[config.mk]
export PLATFORM = asap7
export DESIGN_NAME = pipeline_irq_ctrl
export DESIGN_NICKNAME = d
export VERILOG_FILES = /design/src/rtl/pipeline_irq_ctrl.sv
export SDC_FILE = /design/constraint.sdc
export NUM_CORES = 1
export LEC_CHECK = 0
export ABC_CLOCK_PERIOD_IN_PS = 840
export BUFFER_PORTS_ARGS = -buffer_cell BUFx2_ASAP7_75t_R
export CAP_MARGIN = 0
export CORE_MARGIN = 1
export CORE_UTILIZATION = 28
export CORNER = WC
export DETAILED_ROUTE_END_ITERATION = 10
export REMOVE_ABC_BUFFERS = 1
export SETUP_SLACK_MARGIN = 15.0
export SYNTH_ARGS = -nofsm -noshare
export SYNTH_HDL_FRONTEND = slang
export SYNTH_SLANG_ARGS = --single-unit
[constraint.sdc]
# times in ps, capacitances in fF
create_clock -name i_clock -period 840 [get_ports i_clock]
set_input_delay 126 -clock i_clock [delete_from_list [all_inputs] [get_ports i_clock]]
set_output_delay 126 -clock i_clock [all_outputs]
set_load 10 [all_outputs]
[src/rtl/pipeline_irq_ctrl.sv]
// -----------------------------------------------------------------------------
// pipeline_irq_ctrl
//
// Interrupt sequencer for the 5-stage pipeline. Two asynchronous external lines
// are synchronised, rising edges are latched as pending requests, and the
// highest-priority enabled request is taken when a real instruction commits in
// the M stage. Taking an interrupt flushes IF/ID/EX and redirects fetch to the
// line's vector, saving the return PC. An mret reaching M while in the handler
// flushes again and redirects fetch back to the saved PC.
//
// All state changes on the falling clock edge to line up with the pipeline
// registers. The reset is asynchronous and active-low.
//
// Ports
//   i_clock        pipeline clock (state updates on negedge)
//   i_clr_n        asynchronous active-low reset
//   i_irq_pins     [1:0] external interrupt lines, asynchronous, rising-edge
//   i_irq_mask     [1:0] per-line enable (1 = enabled)
//   i_gie          global interrupt enable
//   i_m_valid      M stage holds a real instruction
//   i_m_pc         [31:0] PC of the M-stage instruction
//   i_m_pcsrc      M-stage branch/jump taken
//   i_m_nextpc     [31:0] M-stage branch/jump target
//   i_m_mret       M-stage instruction is mret
//   o_flush        squash IF/ID, ID/EX and EX/M at this edge
//   o_redirect     override the IF next PC with o_redirect_pc
//   o_redirect_pc  [31:0] forced fetch address (0 when not redirecting)
//   o_irq_ack      [1:0] one-hot single-cycle acknowledge of the taken line
//   o_in_handler   handler active
//   o_cause        [1:0] one-hot line being serviced, held while in handler
//   o_epc          [31:0] saved return PC
// -----------------------------------------------------------------------------
module pipeline_irq_ctrl #(
    parameter logic [31:0] VEC0 = 32'h0000_0100,
    parameter logic [31:0] VEC1 = 32'h0000_0180
) (
    input  logic        i_clock,
    input  logic        i_clr_n,
    input  logic [1:0]  i_irq_pins,
    input  logic [1:0]  i_irq_mask,
    input  logic        i_gie,
    input  logic        i_m_valid,
    input  logic [31:0] i_m_pc,
    input  logic        i_m_pcsrc,
    input  logic [31:0] i_m_nextpc,
    input  logic        i_m_mret,
    output logic        o_flush,
    output logic        o_redirect,
    output logic [31:0] o_redirect_pc,
    output logic [1:0]  o_irq_ack,
    output logic        o_in_handler,
    output logic [1:0]  o_cause,
    output logic [31:0] o_epc
);

    typedef enum logic {
        S_IDLE    = 1'b0,
        S_HANDLER = 1'b1
    } state_t;

    state_t      r_state;
    state_t      w_state_next;

    logic [1:0]  r_sync1;
    logic [1:0]  r_sync2;
    logic [1:0]  r_sync3;
    logic [1:0]  w_edge;

    logic [1:0]  r_pend;
    logic [1:0]  w_pend_next;
    logic [1:0]  w_req;
    logic [1:0]  w_sel;
    logic [31:0] w_sel_vec;
    logic        w_take;

    logic [31:0] r_epc;
    logic [31:0] w_epc_next;
    logic [1:0]  r_cause;
    logic [1:0]  w_cause_next;

    // Per-line two-flop synchroniser plus one delay flop for edge detection.
    generate
        for (genvar gi = 0; gi < 2; gi++) begin : g_sync
            always_ff @(negedge i_clock or negedge i_clr_n) begin
                if (!i_clr_n) begin
                    r_sync1[gi] <= 1'b0;
                    r_sync2[gi] <= 1'b0;
                    r_sync3[gi] <= 1'b0;
                end else begin
                    r_sync1[gi] <= i_irq_pins[gi];
                    r_sync2[gi] <= r_sync1[gi];
                    r_sync3[gi] <= r_sync2[gi];
                end
            end

            assign w_edge[gi] = r_sync2[gi] & ~r_sync3[gi];
        end
    endgenerate

    // A new edge in the same cycle as the acknowledge keeps the line pending,
    // so a request arriving while the previous one is being taken is not lost.
    assign w_pend_next = (r_pend & ~o_irq_ack) | w_edge;

    assign w_req     = r_pend & i_irq_mask;
    assign w_sel     = w_req[0] ? 2'b01 : (w_req[1] ? 2'b10 : 2'b00);
    assign w_sel_vec = w_req[0] ? VEC0 : VEC1;

    // The committing instruction must be real and must not itself be an mret,
    // otherwise the return address would be meaningless.
    assign w_take = i_gie & (|w_req) & i_m_valid & ~i_m_mret;

    always_comb begin
        w_state_next  = r_state;
        w_epc_next    = r_epc;
        w_cause_next  = r_cause;
        o_flush       = 1'b0;
        o_redirect    = 1'b0;
        o_redirect_pc = 32'h0;
        o_irq_ack     = 2'b00;

        case (r_state)
            S_IDLE: begin
                if (w_take) begin
                    o_flush       = 1'b1;
                    o_redirect    = 1'b1;
                    o_redirect_pc = w_sel_vec;
                    o_irq_ack     = w_sel;
                    // The M instruction retires, so return to its successor.
                    w_epc_next    = i_m_pcsrc ? i_m_nextpc : (i_m_pc + 32'd4);
                    w_cause_next  = w_sel;
                    w_state_next  = S_HANDLER;
                end
            end
            S_HANDLER: begin
                if (i_m_valid && i_m_mret) begin
                    o_flush       = 1'b1;
                    o_redirect    = 1'b1;
                    o_redirect_pc = r_epc;
                    w_cause_next  = 2'b00;
                    w_state_next  = S_IDLE;
                end
            end
            default: begin
                w_state_next = S_IDLE;
            end
        endcase
    end

    always_ff @(negedge i_clock or negedge i_clr_n) begin
        if (!i_clr_n) begin
            r_state <= S_IDLE;
            r_pend  <= 2'b00;
            r_epc   <= 32'h0;
            r_cause <= 2'b00;
        end else begin
            r_state <= w_state_next;
            r_pend  <= w_pend_next;
            r_epc   <= w_epc_next;
            r_cause <= w_cause_next;
        end
    end

    assign o_in_handler = (r_state == S_HANDLER);
    assign o_cause      = r_cause;
    assign o_epc        = r_epc;

endmodule

Yosys cells after proc, flatten, opt, wreduce, memory -nomap -nowiden
Cells that the tools add are included.
Cells by class
  add/subtract/negate cells: 1
  equal/unequal tests: 2
  multiplexer cells: 17
  bitwise operators: 13
  reduce and logical (&&, ||, !) cells: 4
Operators by type and width (number)
  $mux W32: 2
  $pmux W32 S2: 1
  $add A32 B3 Y32 const B: 1
  $mux W2: 6
  $mux W9: 1
  $mux W8: 1
  $and A1 B1 Y1: 5
  $and A2 B2 Y2: 2
  $not A1 Y1: 4
  $pmux W1 S2: 2
  $pmux W2 S2: 1
  $reduce_and A2 Y1: 2
  $mux W1: 3
  $ne A2 B1 Y1 const B: 1
  $ne A2 B2 Y1 const B: 1
  $not A2 Y2: 1
  $or A2 B2 Y2: 1
  $reduce_or A2 Y1: 1
  $logic_and A1 B1 Y1: 1
Storage, ports and cells
  register bits: 43
  output and inout port bits: 71
  logic and storage cells: 47

Longest topological paths before layout
  word-level depth: 10
  depth in mapped cells: 7
  depth with buffers taken out: 5

==> flow_metrics.env <==
export IMPL_status="finished with violations"
export IMPL_violations="negative setup slack"
export IMPL_drcViolationCount=0
export IMPL_critPathTopFamily="flip-flops"
export IMPL_slew_limit_headroom_pct=56.8
export IMPL_power_density_nw_per_um2=3560
export IMPL_seqPwrFrac_pct=25.3
export IMPL_area_growth_pct=75.2
export IMPL_coreArea_sq_um=155
export IMPL_vias_per_cell=5.97
export IMPL_track_usage_pct=8.03
export IMPL_drive_above_1_share_pct=56.7
export IMPL_setup_viol=43
export IMPL_syn_avg_cell_area_sq_um=0.133
export IMPL_io_pins=145
export IMPL_syn_inst=331
export IMPL_clk_latency_ps=115
export IMPL_drt_antenna_violating_nets=0
export IMPL_vias=4474
export IMPL_cts_hold_buffers_added=0
export IMPL_power_internal_w=0.000145
export IMPL_most_common_layout_cells="146 x BUFx2, 88 x INVx1, 77 x BUFx6f, 43 x DFFASRHQNx1, 43 x TIEHIx1"
export IMPL_synth_seq_cells=43
export IMPL_slew_violations=0
export IMPL_grt_first_pass_wirelength_mm=2.18
export IMPL_critPathMaxFanout=3
export IMPL_nets=732
export IMPL_seq_area_frac_synth_pct=37.0
export IMPL_cp_num_buf_inv=2
export IMPL_path_class="reg2out"
export IMPL_h_tree_depth=2
export IMPL_max_stage_delay_ps=98
export IMPL_end_kind="output pin"
export IMPL_critPathLaunchType="register"
export IMPL_wl_per_cell_um=1.83
export IMPL_n_antenna_cell=0
export IMPL_die_x_um=14.5
export IMPL_grt_max_degree=44
export IMPL_power_switching_w=0.000129
export IMPL_p_comb_share_pct=57.0
export IMPL_cp_cell_sequence="INVx1, AO22x2, AND3x2, AND5x2, AO21x1, BUFx6f"
export IMPL_hold_viol=0
export IMPL_max_cap_violations=0
export IMPL_hpwl_mm=1.00
export IMPL_numCtsBuffers=5
export IMPL_dp_slack_ps=-55.4
export IMPL_cpMaxStageDelayCell="DFFASRHQNx1"
export IMPL_swShare_pct=46.7
export IMPL_rsz0062_at_grt="yes"
export IMPL_vdd_drop_max_mv=0.833
export IMPL_drtIter0Drc=89
export IMPL_worst_clock_skew_ps=9.08
export IMPL_core_rowCount=46
export IMPL_gr_total_overflow=0
export IMPL_cts_root_buf="BUFx4"
export IMPL_place_inst=650
export IMPL_routed_wl_mm=1.37
export IMPL_start_util_pct=28.5
export IMPL_drt_pass1_iterations=4
export IMPL_stdcell_count=750
export IMPL_synthDistinctLibCells=33
export IMPL_p_clk_share_pct=17.7
export IMPL_syn_area_sq_um=44.1
export IMPL_utilization_pct=49.8
export IMPL_die_h_um=14.5
export IMPL_critPathArrivalTime_ps=860
export IMPL_cp_data_required_time_ps=714
export IMPL_io_buffers=144
export IMPL_mostFrequentLayoutCell="BUFx2"
export IMPL_clkTransAtPathRegs_ps=22
export IMPL_gp_congestion=0.581
export IMPL_hp_class="reg2reg"
export IMPL_ys_warnings_count=1
export IMPL_p_leak_nw=1070
export IMPL_fillerInstances=822
export IMPL_dieArea_sq_um=212
export IMPL_cts_tree="built"
export IMPL_timing_final_ws_setup_ps=-146
export IMPL_cts_sinks=43
export IMPL_tightest_slew_ps=138
export IMPL_grt_pass1_vias=4638
export IMPL_cts_buffer_depth=2
-- cells by family after synthesis --
| group | after synthesis | synth area share [%] |
|---|---|---|
| AND/OR/NAND/NOR | 108 | 24.2 |
| flip-flops | 43 | 37.0 |
| other | 1 | 0.0992 |
| AO/OA/AOI/OAI | 73 | 20.7 |
| buffers and inverters | 85 | 10.2 |
| XOR/XNOR | 21 | 7.80 |
-- synthesized netlist by cell type, drive strengths merged --
master	count	area (sq um)
XNOR2	15	2.46
AOI21	10	1.17
AO221	1	0.160
OA211	14	1.63
AO22	4	0.525
AO21	19	1.68
OAI22	1	0.146
AND5	11	1.63
OR3	2	0.175
NAND3	1	0.160
XOR2	6	0.977
DFFASRHQN	43	16.3
TIEHI	1	0.0437
INV	64	2.80
OA21	6	0.612
AOI221	12	2.45
AND2	3	0.262
OR2	6	0.525
AOI211	1	0.175
OAI21	5	0.583
BUF	21	1.69
NOR2	33	2.89
AND4	12	1.31
NAND2	9	0.787
AND3	31	2.95
-- path summary, 6_finish.rpt --
| kind | cells past startpoint | endpoint | slack, ps | from |
|---|---|---|---|---|
| min reg2reg | 1 | r_sync2[0]$_DFF_NN0_ | 66 | r_sync1[0]$_DFF_NN0_ |
| min | 1 | r_sync2[0]$_DFF_NN0_ | 66 | r_sync1[0]$_DFF_NN0_ |
| max | 6 | o_redirect_pc[7] | -146 | r_pend[1]$_DFF_NN0_ |
| max reg2reg | 8 | o_epc[3]$_DFFE_NN0P_ | 405 | r_pend[1]$_DFF_NN0_ |
| max in group asynchronous | 2 | o_epc[12]$_DFFE_NN0P_ | 322 | i_clr_n |
| min in group asynchronous | 2 | o_cause[1]$_DFFE_NN0P_ | 474 | i_clr_n |
-- flip-flops by register name, indices dropped and copies added (netlist names) --
signal	count
o_epc	32
o_cause	2
r_pend	2
r_sync1	2
r_sync2	2
r_sync3	2
o_in_handler	1
-- area by class of cell --
| cell class | count | area, sq um | area share (%) |
|---|---|---|---|
| clock buffer | 6 | 0.714 | 0.925 |
| clock inverter | 44 | 1.95 | 2.53 |
| inverter | 63 | 3.03 | 3.93 |
| multi-input combinational | 202 | 25.1 | 32.5 |
| sequential | 43 | 16.3 | 21.1 |
| tap | 92 | 2.68 | 3.47 |
| tie | 43 | 1.88 | 2.44 |
| timing repair buffer | 257 | 25.6 | 33.2 |
-- power by group through the flow --
stage / clock, W / combinational (W) / sequential (W)
6_report: 0.0000487 / 0.000157 / 0.0000695
5_1_grt: 0.0000537 / 0.000162 / 0.0000703
4_1_cts: 0.0000494 / 0.000153 / 0.0000688
3_5_place_dp: 0.00000904 / 0.000108 / 0.0000705
3_3_place_gp: 0.00000904 / 0.000108 / 0.0000703
2_1_floorplan: 0.00000904 / 0.0000779 / 0.0000693
-- routing by layer --
layer | vias to the layer above | track usage [%] | wire (um)
M3 | 309 | 16.2 | 671
M7 | - | 0 | 0
M4 | 119 | 3.51 | 147
M6 | 0 | 0 | 0
M2 | 2327 | 15.4 | 454
M1 | 1719 | - | -
M5 | 0 | 4.17 | 98
-- what timing repair did --
action | CTS | global route
pin swaps | 17 | 12
setup buffers | 47 | 4
endpoints found under the setup margin | 71 | 71
gates resized for setup | 259 | 24
gates cloned | 2 | 0
hold endpoints to repair | 0 | 0
-- through the flow --
step,hold slack (ps),total power [W],setup TNS [ps],area [sq um]
floorplan,67.2,0.000156,-9777,44.2
global placement,68.3,0.000187,-2218,62.4
detailed placement,69.9,0.000188,-2452,62.4
CTS,67.3,0.000271,-4180,76.5
global route,69.8,0.000286,-4688,77.2
finish,65.7,0.000275,-4022,77.2
Note: power is estimated with default switching activity, not from simulation.
